**config.mk**
```make
export PLATFORM = ihp-sg13g2
export DESIGN_NAME = if_fetch
export DESIGN_NICKNAME = d
export VERILOG_FILES = /design/src/rtl/fetch_pkg.sv /design/src/rtl/ifid_reg.sv /design/src/rtl/if_fetch.sv
export SDC_FILE = /design/constraint.sdc
export NUM_CORES = 1
export LEC_CHECK = 0
export ABC_AREA = 1
export BUFFER_PORTS_ARGS = -buffer_cell sg13g2_buf_4
export CAP_MARGIN = 15
export CORE_ASPECT_RATIO = 0.75
export CORE_MARGIN = 25
export CORE_UTILIZATION = 56
export DETAILED_ROUTE_END_ITERATION = 12
export GPL_TIMING_DRIVEN = 0
export PLACE_DENSITY = 0.95
export SLEW_MARGIN = 20
export SYNTH_ARGS = -nofsm -noshare
export SYNTH_HDL_FRONTEND = slang
export SYNTH_SLANG_ARGS = --single-unit
```
**constraint.sdc**
```tcl
create_clock -name clk -period 4.5 [get_ports clk]
set_clock_uncertainty 0.05 [all_clocks]
set_input_delay 1.125 -clock clk [delete_from_list [all_inputs] [get_ports clk]]
set_output_delay 1.125 -clock clk [all_outputs]
set_load 0.02 [all_outputs]
```
**src/rtl/fetch_pkg.sv**
```systemverilog
// Shared types and constants for the instruction-fetch stage.
package fetch_pkg;

  // addi x0, x0, 0: the canonical RV32I no-op, used for every bubble.
  localparam logic [31:0] NOP_INSTR = 32'h0000_0013;

  typedef enum logic {
    RUN  = 1'b0,
    HALT = 1'b1
  } fetch_state_e;

  typedef struct packed {
    logic [31:0] pc;
    logic [31:0] pc4;
    logic [31:0] instr;
    logic        valid;
    logic        fault;
  } ifid_t;

  // Reset contents of IF/ID: an empty slot with zeroed PCs.
  localparam ifid_t IFID_RESET = '{
    pc:    32'h0000_0000,
    pc4:   32'h0000_0000,
    instr: NOP_INSTR,
    valid: 1'b0,
    fault: 1'b0
  };

endpackage : fetch_pkg

```
**src/rtl/ifid_reg.sv**
```systemverilog
// IF/ID pipeline register: holds one fetched entry with squash/stall control.
// Squash beats stall; an invalid load slot (fetch halted) becomes a bubble.
module ifid_reg
  import fetch_pkg::*;
(
  input  logic        clk,
  input  logic        rst_n,
  input  logic        i_squash,
  input  logic        i_stall,
  input  logic        i_valid,
  input  logic        i_fault,
  input  logic [31:0] i_pc,
  input  logic [31:0] i_pc4,
  input  logic [31:0] i_instr,
  output logic [31:0] o_pc,
  output logic [31:0] o_pc4,
  output logic [31:0] o_instr,
  output logic        o_valid,
  output logic        o_fault
);

  ifid_t ifid_q;
  ifid_t ifid_d;

  // Next IF/ID contents: squash > stall > bubble (halted) > fetched entry.
  always_comb begin
    ifid_d = ifid_q;
    if (i_squash || (!i_stall && !i_valid)) begin
      ifid_d.pc    = i_pc;
      ifid_d.pc4   = i_pc4;
      ifid_d.instr = NOP_INSTR;
      ifid_d.valid = 1'b0;
      ifid_d.fault = 1'b0;
    end else if (!i_stall) begin
      ifid_d.pc    = i_pc;
      ifid_d.pc4   = i_pc4;
      // A faulting fetch never forwards whatever the memory returned.
      ifid_d.instr = i_fault ? NOP_INSTR : i_instr;
      ifid_d.valid = 1'b1;
      ifid_d.fault = i_fault;
    end
  end

  // Register update; reset clears to an empty slot.
  always_ff @(posedge clk or negedge rst_n) begin
    if (!rst_n) begin
      ifid_q <= IFID_RESET;
    end else begin
      ifid_q <= ifid_d;
    end
  end

  assign o_pc    = ifid_q.pc;
  assign o_pc4   = ifid_q.pc4;
  assign o_instr = ifid_q.instr;
  assign o_valid = ifid_q.valid;
  assign o_fault = ifid_q.fault;

endmodule : ifid_reg

```
**src/rtl/if_fetch.sv**
```systemverilog
// Instruction-fetch stage: PC register, fetch fault check and run/halt FSM.
//
//   state | meaning
//   ------+------------------------------------------------------------
//   RUN   | normal fetch, PC advances by 4 each non-stalled cycle
//   HALT  | a fault was fetched; PC held, IF/ID takes bubbles until a
//         | redirect arrives
module if_fetch
  import fetch_pkg::*;
#(
  parameter logic [31:0] RESET_PC   = 32'h0000_0000,
  parameter int          IMEM_WORDS = 2048
) (
  input  logic        clk,
  input  logic        rst_n,
  input  logic        i_stall,
  input  logic        i_flush,
  input  logic        i_redirect_valid,
  input  logic [31:0] i_redirect_pc,
  output logic [31:0] o_imem_addr,
  input  logic [31:0] i_imem_data,
  output logic [31:0] o_ifid_pc,
  output logic [31:0] o_ifid_pc4,
  output logic [31:0] o_ifid_instr,
  output logic        o_ifid_valid,
  output logic        o_ifid_fault,
  output logic        o_halted
);

  // One bit wider than the PC so the limit itself is representable.
  localparam logic [32:0] IMEM_LIMIT = 33'(IMEM_WORDS) * 33'd4;

  logic [31:0]  pc_q;
  logic [31:0]  pc_d;
  logic [31:0]  pc_plus4;
  fetch_state_e state_q;
  fetch_state_e state_d;
  logic         fetch_fault;
  logic         squash;

  assign pc_plus4    = pc_q + 32'd4;
  assign fetch_fault = (pc_q[1:0] != 2'b00) || ({1'b0, pc_q} >= IMEM_LIMIT);
  assign squash      = i_redirect_valid | i_flush;

  // Next PC and FSM state: redirect > stall > halt hold > sequential.
  always_comb begin
    pc_d    = pc_q;
    state_d = state_q;
    if (i_redirect_valid) begin
      pc_d    = i_redirect_pc;
      state_d = RUN;
    end else if (!i_stall && (state_q == RUN)) begin
      pc_d = pc_plus4;
      if (fetch_fault) begin
        state_d = HALT;
      end
    end
  end

  // PC and FSM state registers.
  always_ff @(posedge clk or negedge rst_n) begin
    if (!rst_n) begin
      pc_q    <= RESET_PC;
      state_q <= RUN;
    end else begin
      pc_q    <= pc_d;
      state_q <= state_d;
    end
  end

  assign o_imem_addr = pc_q;
  assign o_halted    = (state_q == HALT);

  ifid_reg u_ifid_reg (
    .clk     (clk),
    .rst_n   (rst_n),
    .i_squash(squash),
    .i_stall (i_stall),
    .i_valid (state_q == RUN),
    .i_fault (fetch_fault),
    .i_pc    (pc_q),
    .i_pc4   (pc_plus4),
    .i_instr (i_imem_data),
    .o_pc    (o_ifid_pc),
    .o_pc4   (o_ifid_pc4),
    .o_instr (o_ifid_instr),
    .o_valid (o_ifid_valid),
    .o_fault (o_ifid_fault)
  );

endmodule : if_fetch
```
==> results of run 1 <==
-- layout make-up --
| class | instances | area share (%) |
|---|---|---|
| sequential | 129 | 41.70 |
| timing repair buffer | 250 | 21.50 |
| clock inverter | 1 | 0.03592 |
| clock buffer | 49 | 9.925 |
| multi-input combinational | 338 | 20.62 |
| buffer | 63 | 3.173 |
| inverter | 85 | 3.053 |
-- through the flow --
step	setup WS, ps	cells	hold WS (ps)	cell area (um2)
floorplan	2025	615	217.9	10390
global placement	1454	814	229.4	13280
detailed placement	1102	865	232.9	13650
CTS	908.0	915	246.8	15160
global route	525.2	915	260.6	15160
finish	771.0	915	245.6	15160
-- cell usage after synthesis, types with 3 or more instances --
library cell and instances:
dfrbpq_1 129, inv_1 85, o21ai_1 64, buf_1 61
nor2_1 61, nand2_1 59, a21oi_1 57, a22oi_1 28
xnor2_1 14, nand3_1 9, nand4_1 8, nor2b_1 8
mux2_1 6, nor3_2 6, nand2_2 5, and2_1 4
nor4_1 3
-- power by group through the flow --
stage	logic [uW]	registers (uW)	clock network (uW)
CTS	422	1730	1490
finish	423	1730	1500
detailed placement	406	1730	0
floorplan	130	1760	0
global route	449	1730	1560
global placement	382	1730	0
-- per-layer routing --
| metal | vias up | track usage, % | part of all wire, % |
|---|---|---|---|
| Metal4 | 12 | 3.185 | 12 |
| Metal5 | - | 0 | 0.10 |
| Metal1 | 2691 | - | - |
| Metal2 | 2950 | 32.65 | 47 |
| Metal3 | 505 | 19.38 | 41 |
-- final timing paths --
kind,slack [ps],depth (start not counted),end,start
worst max-delay path,770,15,o_imem_addr[31]$_DFFE_PN0P_,o_imem_addr[3]$_DFFE_PN0P_
worst min-delay path,250,2,u_ifid_reg.o_instr[21]$_DFFE_PN0P_,u_ifid_reg.o_instr[21]$_DFFE_PN0P_
worst max register to register,770,15,o_imem_addr[31]$_DFFE_PN0P_,o_imem_addr[3]$_DFFE_PN0P_
worst min register to register,250,2,u_ifid_reg.o_instr[21]$_DFFE_PN0P_,u_ifid_reg.o_instr[21]$_DFFE_PN0P_
max in group asynchronous,2600,5,u_ifid_reg.o_pc[16]$_DFFE_PN0P_,rst_n
min in group asynchronous,1110,2,u_ifid_reg.o_pc[25]$_DFFE_PN0P_,rst_n
-- kinds of logic (layout without fill, tap and decap cells) --
logic type,count (synthesis),in the layout,synth area share [%]
AND/OR/NAND/NOR,165,165,13.05
flip-flops,129,129,60.84
AO/OA/AOI/OAI,151,151,13.74
buffers and inverters,148,448,9.084
multiplexers,6,6,1.048
XOR/XNOR,16,16,2.236
-- worst register-to-register path, stage by stage (launching register included) --
cell      delay [ps]
dfrbpq_1         240
nand2_2          130
nor3_2           170
nand4_1          330
nor3_2           230
nand4_1          340
nor3_2           260
nand4_1          410
nor3_2           220
nand4_1          320
nor3_2           370
nand3_1          270
nand2_1          100
nand2_2           80
nand2_1           60
nand2_2           40
-- registers in the layout, summed over array words and instances, names as in the netlist --
register and count:
o_halted 1, u_ifid_reg.o_valid 1, u_ifid_reg.o_pc 30, u_ifid_reg.o_pc4 32, u_ifid_reg.o_fault 1, u_ifid_reg.o_instr 32, o_imem_addr 32
==> results.txt, run 1 <==
The most common cell after layout, fill and taps aside is buf_4. The leakage dissipation is 0.3371 uW. The delay of the slowest critical-path stage came out at 410 ps. The post-synthesis cell area came out at 10390 um2.

The final count of pins violating max slew came to 0. The number of port buffers came out at 199. The clock latency of the later-clocked register in the worst-skew pair came out at 370 ps. The post-detailed-route via-to-cell ratio came out at 6.730. The total I/O pin count came out at 200. The number of core rows came out at 30. The routed length on Metal3 came out at 14.47 mm.

Clock-pin slew was measured on the worst setup and hold paths at 30 ps. The number of distinct standard cells referenced by the synthesized netlist is 23. The power density over the cells is 241.1 nW/um2. The area fraction of the dominant cell type after synthesis is 60.84%. The cell count after synthesis came out at 615.

The total inserted antenna cells came out at 0. After detailed routing, the average wire length per cell comes to 38.60 um. Setup repair after global routing left no endpoint under its margin. The most numerous cell type found on the critical path is nor3_2.

The number of buffers created by CTS came out at 49. In this run, post-CTS hold repair placed 0 buffers. Among all flip-flop cells after synthesis, the most frequent one is dfrbpq_1.

In the post-synthesis netlist, the biggest area contributors are dfrbpq_1 (61%), o21ai_1 (5.6%), a21oi_1 (5.0%). Max-cap violations in this run came to 0. Summing all multi-input logic gate instances after layout gives 3124 um2. The final period utilization came out at 82.87%.

The total global routing track utilization is 13.38%. The final layout contains routed wiring with a total length of 35.32 mm. Counting flops and latches in the post-synthesis netlist gives 129. The maximum number of buffers from clock root to sink is 3. Registers take 6320 um2. The fraction of power spent switching nets is 20.42%.

The buffer and inverter count on the worst path is 0. The worst hold path belongs to the class reg -> reg. The CTS tree is built. Of the total power, registers draw 47.3%. The die covers 34810 um2. For this design the total switching power over the nets is 746.1 uW. The well-tap cell count came out at 0.

The via count of the first global-routing pass is 6202. The post-synthesis net count came out at 684. The mean instance size in the synthesized netlist is 16.89 um2.

The overall power came out at 3655 uW. The pin slew with the least headroom to its limit is 455.2 ps. The capturing element type of the critical path is a register. The post-route DRC violation count is 0. The combinational share of power came out at 11.6%. The post-route netlist has 28.52% of its cells at a drive strength greater than 1. The clock network burns 41.2% of the power.

In the layout the commonest cells are buf_4 (200), dfrbpq_1 (129), buf_1 (112). The data arrival at the endpoint of the critical path is 3930 ps. The cell type with the highest aggregate area in the netlist is dfrbpq_1. Before antenna repair, the detailed router went through 5 iterations.

The wire length of the first global-routing pass came out at 50.87 mm. Setup violations remaining at the end of the flow were counted as 0. The sum of overflow across all layers after global routing came out at 0. The clock sink count came out at 129. Summing the sequential cell areas from Yosys gives 60.84% of the chip area.

The largest net degree at the start of global routing is 17. The max-fanout violation count is 1. The final reports fail on fanout limit.

The number of H-tree levels came out at 5. The floorplan die width is 207.3 um. In this design, the largest share of critical-path delay is due to simple AND/OR/NAND/NOR gates. The post-layout utilization of the core is 85.41%. The largest individual stage delay along the critical path comes from the cell nand4_1. The number of setup buffers added after CTS came out at 0. The final-report hold violation count came out at 0. Of all nets on the critical path, the largest fanout is 7. The half-perimeter wire length after placement is 24.65 mm. The internal power of the cells is 2908 uW.

The worst setup path is launched from a register. The signal on the critical path passes through nand2_2, nor3_2, nand4_1, nor3_2, nand4_1, nor3_2, nand4_1, nor3_2, nand4_1, nor3_2, nand3_1, nand2_1, nand2_2, nand2_1, nand2_2. The count of nets left with antenna violations after detail routing is 0. The Metal2 wire length came out at 16.61 mm. Once the floorplan was initialized, standard cells occupied 58.54% of the core. For this block, the initial DRC count from the detailed router was 654. Fill cells in the final layout number 496. The area growth from synthesis to layout came out at 45.90%. The cell chosen for the clock root is buf_8. The worst max-slew margin expressed relative to the limit is 81.85%. The final layout net count came out at 985. The post-route minimum period is 3729 ps. The Metal4 wire length came out at 4.205 mm. The detailed router placed 6158 vias in this run. The flow ran to the end, but the final reports show violations. The initial antenna violation count came to 0. The highest achievable clock rate came out at 268.2 MHz. The maximum vdd drop came out at 2607 uV. The number of gates resized after CTS was 0. The global placement routability congestion came out at 0.5811. The overall die height came out at 168.0 um. The critical path is of the reg -> reg type.

The setup TNS is 0 ps. Data on the critical path is required at its endpoint by 4700 ps. The placeable core area is 17740 um2.

For this run, the number of Yosys warnings is 1.
(Power assumes the default switching activity.)
==> inputs of run 2 (changes only) <==
- CORE_UTILIZATION: 56 -> 52
- PLACE_DENSITY: 0.95 -> 0.93
- clock period: 4.5 -> 3.5 ns (I/O delays scaled with it)
==> results.txt, run 2 (synthesized netlist as in run 1, its figures left out) <==
The maximum number of buffers from clock root to sink came out at 3. The placeable core area is 19070 um2. The final-report hold violation count is 0. The worst hold path terminates at u_ifid_reg.o_instr[25]$_DFFE_PN0P_. The number of buffers created by CTS is 49. The total routed wirelength is 30.21 mm.

The fraction of Metal4 tracks used by global routing is 0.5271%. From left edge to right edge, the die measures 213.2 um. Across every metal layer, demand over resource in global routing totals 10.94%.

The number of port buffers is 199. Entering global routing, the biggest net connects 17 pins. The initial antenna violation count came out at 0. Measured against its own limit, the worst slew margin works out to 82.98%.

The post-detailed-route via-to-cell ratio is 5.868. The overall power is 4641 uW. Dividing the detail-routed wire length by the instance count gives 32.87 um. The total I/O pin count came out at 200. The biggest fanout along the worst timing path came out at 7.

The starting utilization of the core area is 54.48%. The worst setup margin is 288.9 ps. After filler insertion, the fill cell instance count of the layout stands at 700. After the first detailed-routing iteration, the DRC count stood at 493. After clock tree synthesis, the flow added hold-fix buffers numbering 0.

The final count of pins violating max slew is 0. The half-perimeter wire length after placement came out at 23.61 mm. The cell count after placement is 866.

The power density over the cells came out at 305.6 nW/um2. The number of cells on the worst reg-to-reg path is 15. Leaving out fill and tap cells, the most frequent cell in the layout is buf_4.

The run finished, with violations left. The repair_antennas step left the layout with diodes totalling 0. The tree is rooted in a buf_8. The via count of the first global-routing pass came out at 5527. The floorplan step defined a die boundary enclosing 36760 um2. During tapcell insertion the tool placed 0 well taps. The Metal3 usage in global routing came out at 16.44%. The clock sink count came out at 129.

Global routing used 28.13% of the available Metal2 tracks. The pin slew with the least headroom to its limit came out at 426.8 ps. In the layout the commonest cells are buf_4 (200), dfrbpq_1 (129), buf_1 (115).

The first-pass detailed-route iteration total is 4. The routed layout has 5393 vias. Buffers added to address setup during post-CTS repair amount to 0.

The total of endpoints with negative setup slack in the final report is 0. In the routed design, unresolved DRC markers number 0. In this run the critical register-to-register path is captured at u_ifid_reg.o_pc4[29]$_DFFE_PN0P_. The max-fanout violation count is 1. The number of standard cells in the final layout excluding fillers came out at 919. The checks that failed: fanout limit. The area growth from synthesis to layout is 46.20%. The sum of overflow across all layers after global routing is 0. The smallest hold slack is 240.5 ps. The global placement routability congestion came out at 0.5716. The highest achievable clock rate came out at 311.4 MHz.

The register area came out at 6320 um2. The worst setup path is captured at a register. After layout, the worst path uses 91.74% of the clock period.

The area of the multi-input gates came out at 3124 um2. The first global-routing pass estimated 43.98 mm of wire. The number of H-tree levels came out at 5. The number of core rows is 31. The final layout net count came out at 989.

The max-capacitance violation count is 0. The min-delay analysis places its worst path in the category reg -> reg. The worst register-to-register path begins at o_imem_addr[2]$_DFFE_PN0P_. The leakage dissipation is 0.4009 uW. The overall die height is 172.4 um. The count of nets left with antenna violations once routing finished came out at 0. The worst hold path was traced through 2 stages. The pre-CTS worst setup slack came out at 261.2 ps. The layer flagged by global routing as most heavily used is Metal2. The ratio of cells with drive above 1 in the final layout is 28.51%. For the worst setup path, the data arrival time is 3410 ps.

The setup path with the least slack is of type reg -> reg. The worst setup path is launched from a register. The critical path data required time is 3700 ps. The worst register-to-register path has a setup slack of 290 ps. TritonCTS built the clock tree. The clock latency of the later-clocked register in the worst-skew pair came out at 370 ps.

Clock-pin slew was measured on the worst setup and hold paths at 20 ps. The startpoint identified for the worst hold timing path is u_ifid_reg.o_instr[25]$_DFFE_PN0P_. The count of cells resized by post-cts repair is 0.

Counting I/O delays and the setup requirement, the final critical path takes 3211 ps. The maximum vdd drop is 5740 uV.
==> run 2: cell types whose count changed in the layout (fill, tap and decap cells not counted), sizes merged <==
cell  before  now
buf      362  366
==> run 2: per-layer routing <==
layer,part of all wire (%),vias to the layer above,routed length [um]
Metal1,-,2689,-
Metal2,53,2513,15900
Metal3,42,182,12800
Metal4,4.5,9,1368
Metal5,0.50,-,150
==> run 2: critical path, cell delays in order, from the launching register on <==
cell and delay [ps]:
dfrbpq_1 250, nand2_2 140, nor3_2 160, nand4_1 310, nor3_2 210, nand4_1 140, buf_2 130, nor3_2 160
nand4_1 310, nor3_2 200, nand4_1 290, nor3_2 300, nand3_1 180, nand2_1 100, nand3_1 110, nand2_1 50
==> run 2: cell type report <==
cell class / count / share of cell area [%]
clock buffers: 49 / 9.904
flip-flops and latches: 129 / 41.61
clock inverters: 1 / 0.03584
inverters: 85 / 3.047
multi-input cells: 338 / 20.57
plain buffers: 63 / 3.166
repair buffers: 254 / 21.66
==> run 2: where the power goes <==
group | internal (uW) | total (uW) | switching (uW)
clock | 1350 | 1910 | 552
combinational | 243 | 521 | 278
sequential | 2140 | 2210 | 70.6
total | 3740 | 4640 | 901
==> run 2: how the worst max path moves through the flow <==
| stage | startpoint | slack, ps | cells past startpoint | to |
|---|---|---|---|---|
| after global placement | o_imem_addr[2]$_DFFE_PN0P_ | 410 | 15 | u_ifid_reg.o_pc4[31]$_DFFE_PN0P_ |
| after detailed placement | o_imem_addr[2]$_DFFE_PN0P_ | 260 | 15 | u_ifid_reg.o_pc4[31]$_DFFE_PN0P_ |
| after global routing | o_imem_addr[2]$_DFFE_PN0P_ | -20 | 15 | u_ifid_reg.o_pc4[29]$_DFFE_PN0P_ |
| after CTS | o_imem_addr[2]$_DFFE_PN0P_ | 240 | 14 | u_ifid_reg.o_pc4[29]$_DFFE_PN0P_ |
| final | o_imem_addr[2]$_DFFE_PN0P_ | 290 | 15 | u_ifid_reg.o_pc4[29]$_DFFE_PN0P_ |
| after floorplan | o_imem_addr[2]$_DFFE_PN0P_ | 1030 | 15 | o_imem_addr[31]$_DFFE_PN0P_ |
==> run 2: per-stage QoR <==
stage / util, % / setup TNS, ps / cell area, um2
after floorplan: - / 0 / 10390
after global placement: 69.63 / 0 / 13280
after detailed placement: 71.61 / 0 / 13650
after CTS: 79.52 / 0 / 15160
after global routing: 79.65 / -23.95 / 15190
final: 79.65 / 0 / 15190
